`src/rtl/uart_buf_pkg.sv`:
```
// ---------------------------------------------------------------------------
// uart_buf_pkg
// Definitions that the UART receive and transmit byte/word paths share.
// It holds the word geometry, the word and byte-index types, and the index
// of the last byte in a word.
// ---------------------------------------------------------------------------
package uart_buf_pkg;

    localparam int BYTES_PER_WORD = 4;
    localparam int WORD_W         = 32;

    typedef logic [WORD_W-1:0] word_t;
    typedef logic [1:0]        byte_idx_t;

    // Index of the byte that completes a word.
    localparam byte_idx_t LAST_BYTE_IDX = byte_idx_t'(BYTES_PER_WORD - 1);

endpackage

```
`src/rtl/receiver_buffer2_word_fifo.sv`:
```
// ---------------------------------------------------------------------------
// word_fifo
// Synchronous show-ahead FIFO with 2**NUM entries of W bits each.
// The head word is held in a register. The output therefore has no
// combinational path from the inputs, and it keeps the last word after the
// FIFO drains.
//
// Ports:
//   clk    in   clock, rising edge
//   rst_n  in   asynchronous active-low reset
//   push   in   write din at the tail. It is accepted when not full, or when
//               full and a pop happens in the same cycle.
//   pop    in   advance the head. It is ignored when empty.
//   din    in   W-bit word to write
//   dout   out  registered head word
//   count  out  number of stored words, 0..2**NUM
//   full   out  count == 2**NUM
//   empty  out  count == 0
// ---------------------------------------------------------------------------
module word_fifo #(
    parameter int NUM = 5,
    parameter int W   = 32
) (
    input  logic           clk,
    input  logic           rst_n,
    input  logic           push,
    input  logic           pop,
    input  logic [W-1:0]   din,
    output logic [W-1:0]   dout,
    output logic [NUM:0]   count,
    output logic           full,
    output logic           empty
);

    localparam int           DEPTH      = 1 << NUM;
    localparam logic [NUM:0] FULL_COUNT = (NUM+1)'(DEPTH);

    logic [W-1:0]   r_mem [DEPTH];
    logic [NUM-1:0] r_head;
    logic [NUM-1:0] r_tail;
    logic [NUM:0]   r_count;
    logic [W-1:0]   r_dout;

    logic           w_doPop;
    logic           w_doPush;
    logic [NUM-1:0] w_nextHead;
    logic [NUM:0]   w_nextCount;
    logic [W-1:0]   w_doutNext;

    assign full  = (r_count == FULL_COUNT);
    assign empty = (r_count == '0);
    assign count = r_count;
    assign dout  = r_dout;

    // A full FIFO can accept a push only when the pop frees a slot in the
    // same cycle.
    assign w_doPop     = pop && !empty;
    assign w_doPush    = push && (!full || w_doPop);
    assign w_nextHead  = r_head + NUM'(w_doPop);
    assign w_nextCount = r_count + (NUM+1)'(w_doPush) - (NUM+1)'(w_doPop);

    // The head slot is written in this same cycle exactly when the tail meets
    // the next head. That happens on a push into an empty FIFO, or on a
    // push+pop at count 1. In both cases the new word bypasses the memory.
    // When the FIFO drains, the old head word stays on the output.
    always_comb begin
        w_doutNext = r_dout;
        if (w_doPush && (r_tail == w_nextHead))
            w_doutNext = din;
        else if (w_nextCount != '0)
            w_doutNext = r_mem[w_nextHead];
    end

    // The storage array has no reset because the contents are qualified
    // by count.
    always_ff @(posedge clk) begin
        if (w_doPush)
            r_mem[r_tail] <= din;
    end

    // Pointers wrap naturally modulo the depth. Full and empty come from
    // count.
    always_ff @(posedge clk or negedge rst_n) begin
        if (!rst_n) begin
            r_head  <= '0;
            r_tail  <= '0;
            r_count <= '0;
            r_dout  <= '0;
        end else begin
            r_head  <= w_nextHead;
            r_count <= w_nextCount;
            r_dout  <= w_doutNext;
            if (w_doPush)
                r_tail <= r_tail + NUM'(1);
        end
    end

endmodule

```
`src/rtl/receiver_buffer2.sv`:
```
// ---------------------------------------------------------------------------
// receiver_buffer2
// Receive-side byte-to-word packer. Bytes from the UART are packed MSB-first
// into 32-bit words, so the first byte lands in [31:24]. Completed words are
// queued in a 2**NUM-entry FIFO that the core pops. The UART cannot be
// stalled, so a word that completes while the FIFO is full and not being
// popped is dropped, and the sticky overflow flag records the drop.
//
// Ports:
//   CLK             in   clock, rising edge
//   reset           in   asynchronous active-low reset
//   rx_data[7:0]    in   received byte, qualified by rx_valid
//   rx_valid        in   one-cycle strobe per byte
//   resync          in   abandon the partially assembled word. It wins over
//                        rx_valid.
//   pop             in   consume the head word. It is ignored when empty.
//   clear_overflow  in   clear the sticky overflow flag
//   data[31:0]      out  head word, show-ahead, held when empty
//   valid           out  FIFO not empty
//   count[NUM:0]    out  number of queued words
//   overflow        out  sticky: a completed word was dropped
//   partial         out  the assembler holds 1..3 bytes
// ---------------------------------------------------------------------------
module receiver_buffer2
    import uart_buf_pkg::*;
#(
    parameter int NUM = 5
) (
    input  logic         CLK,
    input  logic         reset,
    input  logic [7:0]   rx_data,
    input  logic         rx_valid,
    input  logic         resync,
    input  logic         pop,
    input  logic         clear_overflow,
    output word_t        data,
    output logic         valid,
    output logic [NUM:0] count,
    output logic         overflow,
    output logic         partial
);

    // Only the first three bytes need storage. The fourth byte goes
    // straight into the pushed word.
    logic [WORD_W-9:0] r_asm;
    byte_idx_t         r_byteIdx;
    logic              r_overflow;

    logic  w_byteAccept;
    logic  w_wordDone;
    logic  w_drop;
    word_t w_word;
    logic  w_full;
    logic  w_empty;

    assign w_byteAccept = rx_valid && !resync;
    assign w_wordDone   = w_byteAccept && (r_byteIdx == LAST_BYTE_IDX);
    assign w_word       = {r_asm, rx_data};

    // Drop only when full and no pop frees a slot. The pop is effective
    // whenever the FIFO is full, because full implies not empty.
    assign w_drop = w_wordDone && w_full && !(pop && !w_empty);

    word_fifo #(
        .NUM (NUM),
        .W   (WORD_W)
    ) u_fifo (
        .clk   (CLK),
        .rst_n (reset),
        .push  (w_wordDone),
        .pop   (pop),
        .din   (w_word),
        .dout  (data),
        .count (count),
        .full  (w_full),
        .empty (w_empty)
    );

    assign valid    = !w_empty;
    assign overflow = r_overflow;
    assign partial  = (r_byteIdx != '0);

    // Byte assembler. resync drops any byte in the same cycle. The index
    // wraps to 0 after the fourth byte, whether or not the word was queued.
    always_ff @(posedge CLK or negedge reset) begin
        if (!reset) begin
            r_asm     <= '0;
            r_byteIdx <= '0;
        end else if (resync) begin
            r_byteIdx <= '0;
        end else if (rx_valid) begin
            case (r_byteIdx)
                2'd0:    r_asm[23:16] <= rx_data;
                2'd1:    r_asm[15:8]  <= rx_data;
                2'd2:    r_asm[7:0]   <= rx_data;
                default: ;
            endcase
            r_byteIdx <= r_byteIdx + byte_idx_t'(1);
        end
    end

    // Sticky overflow. A drop in the same cycle as a clear leaves it set.
    always_ff @(posedge CLK or negedge reset) begin
        if (!reset)
            r_overflow <= 1'b0;
        else if (w_drop)
            r_overflow <= 1'b1;
        else if (clear_overflow)
            r_overflow <= 1'b0;
    end

endmodule

```
`config.mk`:
```
export PLATFORM = asap7
export DESIGN_NAME = receiver_buffer2
export DESIGN_NICKNAME = d
export VERILOG_FILES = /design/src/rtl/uart_buf_pkg.sv /design/src/rtl/receiver_buffer2_word_fifo.sv /design/src/rtl/receiver_buffer2.sv
export SDC_FILE = /design/constraint.sdc
export NUM_CORES = 1
export LEC_CHECK = 0
export CORE_ASPECT_RATIO = 0.75
export CORE_UTILIZATION = 45
export CORNER = TC
export DETAILED_ROUTE_END_ITERATION = 10
export DONT_BUFFER_PORTS = 1
export PLACE_DENSITY_LB_ADDON = 0.25
export SETUP_SLACK_MARGIN = 40.0
export SYNTH_ARGS = -nofsm -noshare
export SYNTH_HDL_FRONTEND = slang
export SYNTH_SLANG_ARGS = --single-unit
export TNS_END_PERCENT = 50
```
`constraint.sdc`:
```
# times in ps, capacitances in fF
create_clock -name CLK -period 710 [get_ports CLK]
set_input_delay 142 -clock CLK [delete_from_list [all_inputs] [get_ports CLK]]
set_output_delay 142 -clock CLK [all_outputs]
set_load 0.5 [all_outputs]
```
Word-level counts from Yosys, hierarchy flattened

Memory sizes are Yosys's and may differ from the RTL's. A register that Yosys moved wholly into a read port is not among the register bits.
Index checks and enable logic that the tools add are counted.

$add $sub $neg: 5
Equality and inequality tests: 5
Mux-type cells: 6
Bitwise logic cells: 1
Reductions and logical operators: 23

Operators with widths:

| operator                                      | number |
|---|---|
| AND reduction 3 bit                           | 3 |
| nonzero test 2 bit                            | 4 |
| logical AND 1 bit                             | 7 |
| adder 6 x 1 -> 6 bit                          | 1 |
| == test 6 bit, second input constant          | 1 |
| logical NOT 6 bit                             | 1 |
| nonzero test 6 bit                            | 1 |
| subtractor 6 x 1 -> 6 bit                     | 1 |
| adder 5 x 1 -> 5 bit                          | 1 |
| adder 5 x 1 -> 5 bit, second input constant   | 1 |
| == test 5 bit                                 | 1 |
| logical NOT 1 bit                             | 5 |
| == test 2 bit, second input constant          | 2 |
| two-way mux 1 bit                             | 4 |
| two-way mux 2 bit                             | 2 |
| adder 2 x 1 -> 2 bit, second input constant   | 1 |
| == test 2 x 1 -> 1 bit, second input constant | 1 |
| logical NOT 2 bit                             | 1 |
| logical OR 1 bit                              | 1 |
| NOT 1 bit                                     | 1 |

Bits in registers: 43
RAM bits: 1,024
Input port bits: 14
Output and inout bits: 41
Word-level logic and storage cells: 49
Memories kept: 1

Memories:

| memory       | depth | bits a word | read ports | clocked after Yosys merged registers in | write ports | RTL line                         | text |
|---|---|---|---|---|---|---|---|
| u_fifo.r_mem | 32    | 32          | 1          | 1                                       | 1           | receiver_buffer2_word_fifo.sv:38 | `logic [W-1:0] r_mem [DEPTH];` |

Depth between registers and ports, before layout

Gate-level depths: netlist (run 1).

Depth in word-level cells: 9
Gate-level depth with buffers: 15
Gate-level depth less buffers: 13

Modules after synthesis

A second synthesis (run 1) with hierarchy kept.

Cell total of the unflattened synthesis: 5,823
Area total of the unflattened synthesis: 797.395 um2

By module, submodules not included:

| module           | instances | cells each | area an instance (um2) | sequential area each (um2) |
|---|---|---|---|---|
| word_fifo        | 1         | 5,696      | 778.718                | 316.794 |
| receiver_buffer2 | 1         | 127        | 18.677                 | 10.235 |

Worst setup path before layout (run 1)

OpenSTA, ideal clock, no wires.

Kind: input to register
Start point: input resync
End point: register u_fifo.r_dout[30], in the netlist u_fifo.dout[30] (read register of u_fifo.r_mem)
Library setup time: 19.0 ps
Data arrival time: 569.9 ps
Required time: 691.0 ps
Slack: 121.1 ps
Stages on the path: 14
Buffers on the path: 1
Cell sequence: INVx1 > AND4x1 > AND2x2 > NAND2x1 > FAx1 > INVx1 > OR4x1 > AND3x1 > OR4x1 > OR4x1 > AOI211x1 > BUFx3 > AO21x1 > OA31x2

Longest elaborated chain between the ends: 8
Elaborated cells on any way between the ends: 9
Classes of those cells: 2 x add/sub; 7 x reduce/logical

Ends and longest elaborated chain:

| item                                    | RTL line                         | text |
|---|---|---|
| start: declaration                      | receiver_buffer2.sv:33           | `input logic resync,` |
| logical NOT 1 bit (*)                   | receiver_buffer2.sv:56           | `assign w_byteAccept = rx_valid && !resync;` |
| logical AND 1 bit (*)                   | receiver_buffer2.sv:56           |  |
| logical AND 1 bit (*)                   | receiver_buffer2.sv:57           | `assign w_wordDone = w_byteAccept && (r_byteIdx == LAST_BYTE_IDX);` |
| logical AND 1 bit (*)                   | receiver_buffer2_word_fifo.sv:58 | `assign w_doPush = push && (!full \|\| w_doPop);` |
| adder 6 x 1 -> 6 bit                    | receiver_buffer2_word_fifo.sv:60 | `assign w_nextCount = r_count + (NUM+1)'(w_doPush) - (NUM+1)'(w_doPop);` |
| subtractor 6 x 1 -> 6 bit               | receiver_buffer2_word_fifo.sv:60 |  |
| nonzero test 6 bit                      | receiver_buffer2_word_fifo.sv:70 | `else if (w_nextCount != '0)` |
| nonzero test 2 bit (no source line) (*) | n/a                              |  |
| end: declaration                        | receiver_buffer2_word_fifo.sv:42 | `logic [W-1:0] r_dout;` |

Mark *: on every way between the ends. The rest lies on a longest branch, timed or not.
A chain may end at the register's enable or synchronous reset.

Worst setup path after layout (run 1)

Start point: register u_fifo.r_count[3], in the netlist u_fifo.count[3]
End point: register u_fifo.r_dout[25], in the netlist u_fifo.dout[25] (read register of u_fifo.r_mem)

Longest elaborated chain between the ends: 9
Elaborated cells on any way between the ends: 14
Classes of those cells: 3 x add/sub; 2 x eq/ne; 9 x reduce/logical

Ends and longest elaborated chain:

| item                                | RTL line                         | text |
|---|---|---|
| start: declaration                  | receiver_buffer2_word_fifo.sv:41 | `logic [NUM:0] r_count;` |
| start signal: assignment            | receiver_buffer2_word_fifo.sv:91 | `r_count <= w_nextCount;` |
| logical NOT 6 bit                   | receiver_buffer2_word_fifo.sv:51 | `assign empty = (r_count == '0);` |
| logical NOT 1 bit                   | receiver_buffer2_word_fifo.sv:57 | `assign w_doPop = pop && !empty;` |
| logical AND 1 bit                   | receiver_buffer2_word_fifo.sv:57 |  |
| logical OR 1 bit                    | receiver_buffer2_word_fifo.sv:58 |  |
| logical AND 1 bit                   | receiver_buffer2_word_fifo.sv:58 |  |
| adder 6 x 1 -> 6 bit                | receiver_buffer2_word_fifo.sv:60 |  |
| subtractor 6 x 1 -> 6 bit           | receiver_buffer2_word_fifo.sv:60 |  |
| nonzero test 6 bit                  | receiver_buffer2_word_fifo.sv:70 |  |
| nonzero test 2 bit (no source line) | n/a                              |  |

Several ways; a longest one is shown, not always the timed one.

==> summary.md, run 1 <==
| Metric | Value |
|---|---|
| Post-synth top area cell | DFFHQNx1 |
| Wirelength per Cell | 3.26 um |
| Setup-failing EPs final | 0 |
| Die Footprint | 1860 um^2 |
| Inserted Diodes | 0 |
| R2R Path End | u_fifo.dout[25]$_DFFE_PN0P_ |
| Die Y | 37.6 um |
| Post-synthesis sequential area ratio | 43.1% |
| Maximum VDD drop | 4.62 mV |
| Clock root cell | BUFx16f |
| Via count | 50.9k |
| Synth cell types | 41 |
| CTS resizes | 0 |
| Io pins | 55 |
| CTS Hold Bufs | 0 |
| Register-to-Register Setup Slack | 82 ps |
| Main synth FF type | DFFHQNx1 |
| Slew Limit Fails | 0 |
| Vias in the first global route | 42.4k |
| RSZ-0062 raised after global routing | no |
| Chip Width | 49.4 um |
| Reg2reg start | u_fifo.count[3]$_DFF_PN0_ |
| Data arrival, critical path | 700 ps |
| Crit Path Category | reg -> reg |
| Fraction of registers with async set/reset | 6.82% |
| Post-CTS Setup Bufs | 0 |
| Minimum clock period | 628 ps |
| Final routed DRC violation total | 0 |
| Share of the synthesized area in the top cell type | 39.4% |
| Largest net degree at the start of global routing | 87 |
| Commonest non-fill, non-tap cell in the layout | NAND2x1 |
| Clock Latency Late Sink | 102 ps |
| Top cells by area, synth | DFFHQNx1, OA21x2, NAND2x1 |
| Longest Clk Path Bufs | 3 |
| CP Capture Type | register |
| First-pass GRT wire length | 26.4 mm |
| # port buffers | 0 |
| Initial core utilization | 45.3% |
| Layout area overhead | 2.43% |
| Total CTS buffers | 55 |
| Fin nets | 5237 |
| Commonest cells after routing, fill and taps aside | NAND2x1, OA21x2, DFFHQNx1, AND2x2, OA33x2 |
| Depth of the worst register-to-register path | 10 |
| # fillers | 7779 |
| Cells after synthesis | 5499 |
| Mapped Area | 759 um^2 |
| Rel. slew slack | 13.8% |
| Slew at the pin with the worst max-slew slack | 276 ps |
| Clock sink total | 1099 |
| Gp weighted congestion | 0.571 |
| Gr usage total | 11.4% |
| Register bit total from synthesis | 1099 |
| Fin crit share | 88.5% |
| Final Util | 46.4% |
| Routed WL | 18.2 mm |
| Core area | 1680 um^2 |
| Gr ovfl total | 0 |
| Max-cap violations | 0 |
| Post-DP HPWL | 11.0 mm |
| Router iterations before antenna repair | 7 |
| H-tree depth | 2 |
| Final Hold Viols | 0 |
| Avg Vias per Cell | 9.09 |
| Clock-pin slew on the worst setup and hold paths | 19 ps |
| DRT iter0 DRCs | 1197 |
| Routed Antenna Nets | 0 |
| Power Dens Cells | 7710 nW/um^2 |
| Crit path max fanout | 75 |
| Ratio of cells with drive above 1 in the final layout | 45.1% |
| Fmax | 1.59 GHz |
| Core Rows | 131 |
| LEAKAGE | 788 nW |
| Ys Warns | 1 |
| Final setup TNS | 0 ps |
| CTS tree | done |
| CP startpoint kind | register |
| Worst Path Required | 782 ps |
| Clk_skew | 17.3 ps |
| Status | complete, no violations |
| Worst hold path class | in -> async |
| Post-Syn Area per Cell | 0.138 um^2 |
stage by stage:
step	cell area (um^2)	cells	worst slack (ps)	total power, mW	hold WS, ps
after floorplan	762	5573	121	4.10	54.7
after global placement	746	5493	89.9	4.43	57.3
after detailed placement	746	5493	89.3	4.44	57.9
after CTS	777	5596	118	5.99	2.65
after global routing	777	5596	83.0	6.14	6.38
final	777	5596	81.5	5.99	13.6
cells by family after synthesis:
kind of cell	after synthesis	share of synthesized area, %
AND/OR/NAND/NOR	1875	21.7
AO/OA/AOI/OAI	1875	28.9
flip-flops	1099	43.1
adder cells (fa/ha/maj)	1	0.0269
XOR/XNOR	17	0.359
other	1	0.00577
buffers and inverters	631	5.85
Yosys cell counts, types with 69 or more instances:
| cell type | n |
|---|---|
| OA33x2 | 160 |
| DFFASRHQNx1 | 75 |
| DFFHQNx1 | 1024 |
| BUFx2 | 529 |
| AOI21x1 | 105 |
| AO21x1 | 147 |
| OA21x2 | 1036 |
| OA22x2 | 147 |
| AND2x2 | 529 |
| OAI22x1 | 102 |
| NAND2x1 | 1139 |
| INVx1 | 78 |
| NOR2x1 | 89 |
| OA211x2 | 69 |
report_power, final:
group,leakage (nW),internal (mW),switching [mW]
sequential,230,1.94,0.0611
combinational,508,1.08,1.31
clock,49.1,0.944,0.655
total,788,3.97,2.02
routing by layer:
layer  track usage [%]  wire (um)  vias up
M1                   -          -    18300
M2                32.2       8220    29300
M3                20.2       7700     3103
M4                2.87       2120      181
M5                1.09        196        4
M6                   0          1        0
M7                   0          0        -
worst max-delay path by stage:
stage / startpoint / to / slack, ps
2_1_floorplan: resync / u_fifo.dout[30]$_DFFE_PN0P_ / 121
3_3_place_gp: resync / u_fifo.dout[11]$_DFFE_PN0P_ / 90
3_5_place_dp: resync / u_fifo.dout[24]$_DFFE_PN0P_ / 89
4_1_cts: u_fifo.count[2]$_DFF_PN0_ / u_fifo.dout[19]$_DFFE_PN0P_ / 118
5_1_grt: u_fifo.count[3]$_DFF_PN0_ / u_fifo.dout[25]$_DFFE_PN0P_ / 83
6_report: u_fifo.count[3]$_DFF_PN0_ / u_fifo.dout[25]$_DFFE_PN0P_ / 82
registers in the layout, summed over array words and instances (netlist names):
register and cells:
u_fifo.r_mem 1024, u_fifo.dout 32, r_asm 24, u_fifo.count 6
u_fifo.r_head 5, u_fifo.r_tail 5, r_byteIdx 2, overflow 1
worst max-delay path, cell delays in order (launching register included):
cell         delay, ps
DFFASRHQNx1         94
AND5x2              62
AOI211x1            60
OR2x2               49
BUFx10              40
BUFx10              50
AND2x2              49
OA33x2              40
OA211x2             41
AOI21x1             15
OA33x2              35
layout make-up:
cell class              instances  area (um^2)  share of cell area, %
well taps                     328         9.56                   1.23
tie cells                      75         3.28                  0.422
multi-input cells            3768          387                   49.8
repair buffers                143         15.2                   1.96
clock buffers                  89         30.0                   3.86
flip-flops and latches       1099          327                   42.1
inverters                      80         3.60                  0.464
clock inverters                14         1.14                  0.146
Note: power is estimated with default switching activity, not from simulation.
==> inputs of run 2 (changes only) <==
--- a/config.mk
+++ b/config.mk
@@ -5,12 +5,15 @@
 export SDC_FILE = /design/constraint.sdc
 export NUM_CORES = 1
 export LEC_CHECK = 0
+export CELL_PAD_IN_SITES_DETAIL_PLACEMENT = 2
+export CELL_PAD_IN_SITES_GLOBAL_PLACEMENT = 2
 export CORE_ASPECT_RATIO = 0.75
-export CORE_UTILIZATION = 45
+export CORE_UTILIZATION = 44
 export CORNER = TC
 export DETAILED_ROUTE_END_ITERATION = 10
 export DONT_BUFFER_PORTS = 1
 export PLACE_DENSITY_LB_ADDON = 0.25
+export RECOVER_POWER = 100
 export SETUP_SLACK_MARGIN = 40.0
 export SYNTH_ARGS = -nofsm -noshare
 export SYNTH_HDL_FRONTEND = slang
==> run 2 against run 1 <==
  * The run now ends with slew limit unresolved
  * Clock skew fell by 5.6 ps
  * First-iteration DRC count decreased by 1.8%
  * Highest routed layer is now M7
  * Clock power is essentially flat
  * Combinational power rose by 2%
  * Die area increased by 2.2%
  * Design area is 0.23% lower
  * Total power up 0.69%
  * Register-to-register slack got worse by 20 ps
==> summary.md, run 2 (synthesis results as in run 1) <==
| Metric | Value |
|---|---|
| CP startpoint kind | register |
| Io pins | 55 (unchanged) |
| Crit path max fanout | 73 (-2.7%) |
| Clock sink total | 1099 (unchanged) |
| RSZ-0062 raised after global routing | no |
| Fin crit share | 91.4% (+2.9 points) |
| Clk_skew | 11.7 ps (-5.58 ps) |
| Tot Pwr | 6.03 mW (+0.69%) |
| Minimum hold slack | 20.1 ps (+6.52 ps) |
| Clock-pin slew on the worst setup and hold paths | 18 ps (about the same) |
| CTS resizes | 0 (unchanged) |
| Crit Path Category | reg -> reg |
| Routed WL | 20.4 mm (+12%) |
| Buffer and inverter count on the worst path | 3 (+1) |
| Register-to-Register Setup Slack | 61 ps (-20 ps) |
| Wirelength per Cell | 3.63 um (+11%) |
| Delay-heaviest family, CP | compound AO/OA/AOI/OAI gates |
| Final setup TNS | 0 ps (unchanged) |
| Post-CTS Setup Bufs | 0 (unchanged) |
| Slew at the pin with the worst max-slew slack | 419 ps (+143 ps) |
| CP Capture Type | register |
| Slew Limit Fails | 182 (+182) |
| Router iterations before antenna repair | 4 (-3) |
| Longest Clk Path Bufs | 3 (unchanged) |
| H-tree depth | 2 (unchanged) |
| Final routed DRC violation total | 0 (unchanged) |
| Vias in the first global route | 47.4k (+12%) |
| Data arrival, critical path | 722 ps (+21 ps) |
| Gp weighted congestion | 0.562 (-1.6%) |
| First-pass GRT wire length | 29.5 mm (+12%) |
| Gr usage total | 12.5% (+1.1 points) |
| DRT iter0 DRCs | 1176 (-1.8%) |
| # port buffers | 0 (unchanged) |
| Initial core utilization | 44.4% (-0.85 points) |
| Worst path max stage delay | 92 ps (about the same) |
| Worst hold path class | in -> async |
| Rel. slew slack | -30.8% (-45 points) |
| Slowest cell on crit path | DFFASRHQNx1 |
| Commonest cells after routing, fill and taps aside | NAND2x1, OA21x2, DFFHQNx1, AND2x2, OA33x2 |
| Max reg flops | 1024 (unchanged) |
| Non-Filler Instances | 5603 (+0.13%) |
| Gr ovfl total | 0 (unchanged) |
| Via count | 51.7k (+1.7%) |
| Final Hold Viols | 0 (unchanged) |
| Ratio of cells with drive above 1 in the final layout | 45.1% (about the same) |
| Total CTS buffers | 56 (+1.8%) |
| Maximum VDD drop | 4.02 mV (-13%) |
| Placed insts | 5499 (+0.11%) |
| Post-DP HPWL | 12.1 mm (+11%) |
| Top reg by flops | u_fifo.r_mem |
| Clock Latency Late Sink | 99 ps (-3 ps) |
| Core Rows | 132 (+0.76%) |
| Commonest non-fill, non-tap cell in the layout | NAND2x1 |
| Violated checks | slew limit |
| Worst Path Required | 783 ps (about the same) |
| Core area | 1710 um^2 (+1.9%) |
| Worst path cell trace | AND5x1 > AOI211x1 > BUFx2 > OR2x2 > INVx6 > BUFx6f > AND2x2 > OA33x2 > OA211x2 > AOI21x1 > OA33x2 |
| Avg Vias per Cell | 9.23 (+1.6%) |
| Final Util | 45.4% (-0.97 points) |
| Layout area overhead | 2.19% |
| Chip Width | 49.9 um (+1.1%) |
| Minimum clock period | 649 ps (+20.4 ps) |
| # fillers | 9945 (+28%) |
| Routed Antenna Nets | 0 (unchanged) |
| CTS tree | done |
| Largest net degree at the start of global routing | 126 (+45%) |
| Power Dens Cells | 7780 nW/um^2 (+0.92%) |
| Most used cell, CP | OA33x2 |
| Fin nets | 5241 (+0.076%) |
| CTS Hold Bufs | 0 (unchanged) |
| Die Y | 38.0 um (+1.1%) |
| Inserted Diodes | 0 (unchanged) |
| Fmax | 1.54 GHz (-3.2%) |
| Setup-failing EPs final | 0 (unchanged) |
| Status | finished, violations left |
| Clock root cell | BUFx16f |
| LEAKAGE | 779 nW (-1.1%) |
| Max-cap violations | 0 (unchanged) |
| Die Footprint | 1900 um^2 (+2.2%) |
run 2: changes by cell type in the layout (fill, tap and decap cells not counted), moves of 2 or more:
| cell | delta |
|---|---|
| INVx4 | -3 |
| BUFx6f | -16 |
| CKINVDCx5p33 | +2 |
| BUFx3 | -46 |
| BUFx2 | +65 |
| BUFx4f | -2 |
| INVx3 | +6 |
run 2: where the power goes:
group | leakage (nW) | switching (mW) | total [mW] | internal (mW)
registers | 230 | 0.0627 | 2.00 | 1.94
logic | 500 | 1.34 | 2.44 | 1.09
clock network | 48.6 | 0.667 | 1.59 | 0.926
run 2: worst register-to-register path, stage by stage (launching register included):
cell and delay, ps:
DFFASRHQNx1 92, AND5x1 65, AOI211x1 29, BUFx2 39, OR2x2 55, INVx6 54, BUFx6f 124, AND2x2 33
OA33x2 39, OA211x2 40, AOI21x1 19, OA33x2 35
run 2: cell type report:
class / instances / area (um^2) / area share [%]
clock buffer: 84 / 29.2 / 3.76
tap: 331 / 9.65 / 1.25
multi-input combinational: 3768 / 387 / 49.9
clock inverter: 20 / 2.08 / 0.269
sequential: 1099 / 327 / 42.2
timing repair buffer: 146 / 13.4 / 1.73
tie: 75 / 3.28 / 0.423
inverter: 80 / 3.57 / 0.461
run 2: final timing paths:
path / startpoint / to / cells past startpoint
min: reset / u_fifo.count[4]$_DFF_PN0_ / 0
max reg2reg: u_fifo.count[0]$_DFF_PN0_ / u_fifo.dout[14]$_DFFE_PN0P_ / 11
max: u_fifo.count[0]$_DFF_PN0_ / u_fifo.dout[14]$_DFFE_PN0P_ / 11
min in group CLK: clear_overflow / overflow$_DFFE_PN0P_ / 1
max in group asynchronous: reset / u_fifo.dout[24]$_DFFE_PN0P_ / 0
min reg2reg: overflow$_DFFE_PN0P_ / overflow$_DFFE_PN0P_ / 1
run 2: per-layer routing:
layer | part of all wire (%) | global-route usage [%] | wire length, um
M2 | 44 | 32.9 | 8910
M3 | 46 | 24.3 | 9280
M4 | 9.2 | 2.71 | 1880
M5 | 1.3 | 1.31 | 266
M6 | 0.0049 | 0 | 1
M7 | 0.079 | 0.0702 | 16
run 2: per-stage QoR:
step | worst slack [ps] | cell area, um^2
final | 61.1 | 775
after global routing | 37.9 | 775
after CTS | 85.7 | 778
after detailed placement | 84.3 | 747
after global placement | 92.6 | 747
after floorplan | 121 | 762
==> inputs of run 3 (changes only) <==
--- a/config.mk
+++ b/config.mk
@@ -7,13 +7,13 @@
 export LEC_CHECK = 0
 export CELL_PAD_IN_SITES_DETAIL_PLACEMENT = 2
 export CELL_PAD_IN_SITES_GLOBAL_PLACEMENT = 2
-export CORE_ASPECT_RATIO = 0.75
 export CORE_UTILIZATION = 44
 export CORNER = TC
 export DETAILED_ROUTE_END_ITERATION = 10
 export DONT_BUFFER_PORTS = 1
 export PLACE_DENSITY_LB_ADDON = 0.25
 export RECOVER_POWER = 100
+export REMOVE_ABC_BUFFERS = 1
 export SETUP_SLACK_MARGIN = 40.0
 export SYNTH_ARGS = -nofsm -noshare
 export SYNTH_HDL_FRONTEND = slang
==> run 3 against run 2 <==
  * The run ends with slew limit, setup timing unresolved
  * Combinational power hardly changed
  * Largest cell class unchanged
  * Flip-flop and latch count stayed put
  * Core utilization is 0.53 points lower
==> summary.md, run 3 (synthesis results as in run 1) <==
| Metric | Value |
|---|---|
| Status | finished, violations left |
| Violated checks | slew limit, setup timing |
| Top reg by flops | u_fifo.r_mem |
| Routed Antenna Nets | 0 (unchanged) |
| Ratio of cells with drive above 1 in the final layout | 45.0% (-0.11 points) |
| Clk_skew | 13.7 ps (+1.94 ps) |
| Routed WL | 20.1 mm (-1.4%) |
| Slew Limit Fails | 181 (-0.55%) |
| Longest Clk Path Bufs | 3 (unchanged) |
| Crit Path Category | reg -> reg |
| Layout area overhead | 1.37% |
| Data arrival, critical path | 875 ps (+153 ps) |
| RSZ-0062 raised after global routing | no |
| Inserted Diodes | 0 (unchanged) |
| Rel. slew slack | -94.8% (-64 points) |
| Seq pwr share | 34.6% (+1.4 points) |
| CP Capture Type | register |
| Via count | 50.8k (-1.8%) |
| Gr ovfl total | 0 (unchanged) |
| Minimum hold slack | 16.8 ps (-3.34 ps) |
| # port buffers | 0 (unchanged) |
| Commonest non-fill, non-tap cell in the layout | NAND2x1 |
| Chip Width | 43.5 um (-13%) |
| Die Footprint | 1890 um^2 (about the same) |
| Psw | 2.04 mW (-1.5%) |
| P_int | 3.75 mW (-5.3%) |
| Gr usage total | 12.3% (-0.20 points) |
| Avg Vias per Cell | 9.00 (-2.5%) |
| Post-CTS Setup Bufs | 0 (unchanged) |
| Fin nets | 5226 (-0.29%) |
| Largest net degree at the start of global routing | 141 (+12%) |
| DRT iter0 DRCs | 1088 (-7.5%) |
| Setup ws final | -77.1 ps (-138 ps) |
| Comb pwr share | 41.5% (+1.1 points) |
| Tot Pwr | 5.79 mW (-4.0%) |
| LEAKAGE | 765 nW (-1.8%) |
| WL M4 | 1.56 mm (-17%) |
| Clock sink total | 1099 (unchanged) |
| Fmax | 1.27 GHz (-18%) |
| Commonest cells after routing, fill and taps aside | NAND2x1, OA21x2, DFFHQNx1, AND2x2, OA33x2 |
| Final Hold Viols | 0 (unchanged) |
| Clock Latency Late Sink | 115 ps (+16 ps) |
| Slew at the pin with the worst max-slew slack | 623 ps (+205 ps) |
| Max reg flops | 1024 (unchanged) |
| First-pass GRT wire length | 29.1 mm (-1.3%) |
| Total CTS buffers | 61 (+8.9%) |
| DRT M2 WL | 8.26 mm (-7.3%) |
| Io pins | 55 (unchanged) |
| Setup-failing EPs final | 10 (+10) |
| H-tree depth | 2 (unchanged) |
| Routed wl M3 | 9.89 mm (+6.6%) |
| Clock root cell | BUFx8 |
| Minimum clock period | 787 ps (+138 ps) |
| Power Dens Cells | 7530 nW/um^2 (-3.2%) |
| CTS tree | done |
| Worst Path Required | 798 ps (+15 ps) |
| Core area | 1710 um^2 (+0.36%) |
| # fillers | 10.0k (+0.93%) |
| Initial core utilization | 44.3% (-0.16 points) |
| Clock-pin slew on the worst setup and hold paths | 19 ps (about the same) |
| Wirelength per Cell | 3.56 um (-2.1%) |
| CP startpoint kind | register |
| Final routed DRC violation total | 0 (unchanged) |
| Worst hold path class | in -> async |
| Vias in the first global route | 46.7k (-1.5%) |
| Final Util | 44.9% (-0.53 points) |
| Max-cap violations | 0 (unchanged) |
| Post-DP HPWL | 11.8 mm (-2.6%) |
| Router iterations before antenna repair | 4 (unchanged) |
| Sw Ratio | 35.2% (+0.90 points) |
| Crit path max fanout | 135 (+85%) |
| Core Rows | 153 (+16%) |
| Gp weighted congestion | 0.561 (-0.11%) |
| Fin crit share | 111% (+19 points) |
| Clock power frac | 23.9% (-2.5 points) |
| Die Y | 43.5 um (+15%) |
| Maximum VDD drop | 4.82 mV (+20%) |
[run 3: cell types whose count changed in the layout (fill, tap and decap cells not counted), sizes merged]
| cell | change |
|---|---|
| BUF | -3 |
| INV | -8 |
[run 3: metrics by stage]
| stage | TNS, ps | cell area [um^2] | worst slack, ps | std cells |
|---|---|---|---|---|
| final | -407 | 769 | -77.1 | 5644 |
| after global placement | 0 | 746 | 70.8 | 5530 |
| after CTS | 0 | 772 | 99.0 | 5644 |
| after detailed placement | 0 | 746 | 67.4 | 5530 |
| after global routing | 0 | 769 | 45.3 | 5644 |
| after floorplan | -38691 | 721 | -1158 | 5022 |
[run 3: area by class of cell]
class / instances / area (um^2) / share of cell area [%]
inverter: 80 / 3.57 / 0.465
tie: 75 / 3.28 / 0.427
clock buffer: 101 / 24.4 / 3.17
multi-input combinational: 3768 / 387 / 50.3
sequential: 1099 / 327 / 42.5
tap: 383 / 11.2 / 1.45
timing repair buffer: 126 / 11.1 / 1.44
clock inverter: 12 / 1.49 / 0.193
[run 3: final timing paths]
path                                      startpoint                           to  slack [ps]  cells past startpoint
max in group asynchronous                      reset  u_fifo.dout[25]$_DFFE_PN0P_         629                      0
min in group CLK                      clear_overflow         overflow$_DFFE_PN0P_          20                      1
min                                            reset  u_fifo.dout[17]$_DFFE_PN0P_          17                      0
max reg2reg                u_fifo.count[3]$_DFF_PN0_  u_fifo.dout[20]$_DFFE_PN0P_         -77                      9
max                        u_fifo.count[3]$_DFF_PN0_  u_fifo.dout[20]$_DFFE_PN0P_         -77                      9
min reg2reg                     overflow$_DFFE_PN0P_         overflow$_DFFE_PN0P_          58                      1
[run 3: layer usage]
metal,share of wire (%),track usage [%],vias up
M1,-,-,18300
M7,0,0,-
M3,49,25.9,2137
M6,0,0,0
M2,41,30.0,30200
M5,1.8,1.59,0
M4,7.8,2.37,191
[run 3: power by group through the flow]
stage          registers, mW  logic, mW  clock network [mW]
2_1_floorplan           2.10       2.09                   0
3_3_place_gp            2.06       2.37                   0
3_5_place_dp            2.07       2.38                   0
4_1_cts                 2.01       2.39                1.40
5_1_grt                 2.00       2.48                1.45
6_report                2.00       2.41                1.38
[run 3: what timing repair did]
action | CTS | global route
endpoints found under the setup margin | 0 | 0
endpoints found under the hold margin | 1 | 0
resized for setup | 0 | 0
hold buffers | 1 | 0
[run 3: critical path: stages, from the launching register on]
cell and delay [ps]:
DFFASRHQNx1 94, AND5x1 74, AOI211x1 68, OR2x2 56, BUFx10 39, OA211x2 127, OA21x2 30, OA211x2 32
AOI21x1 13, OA33x2 34
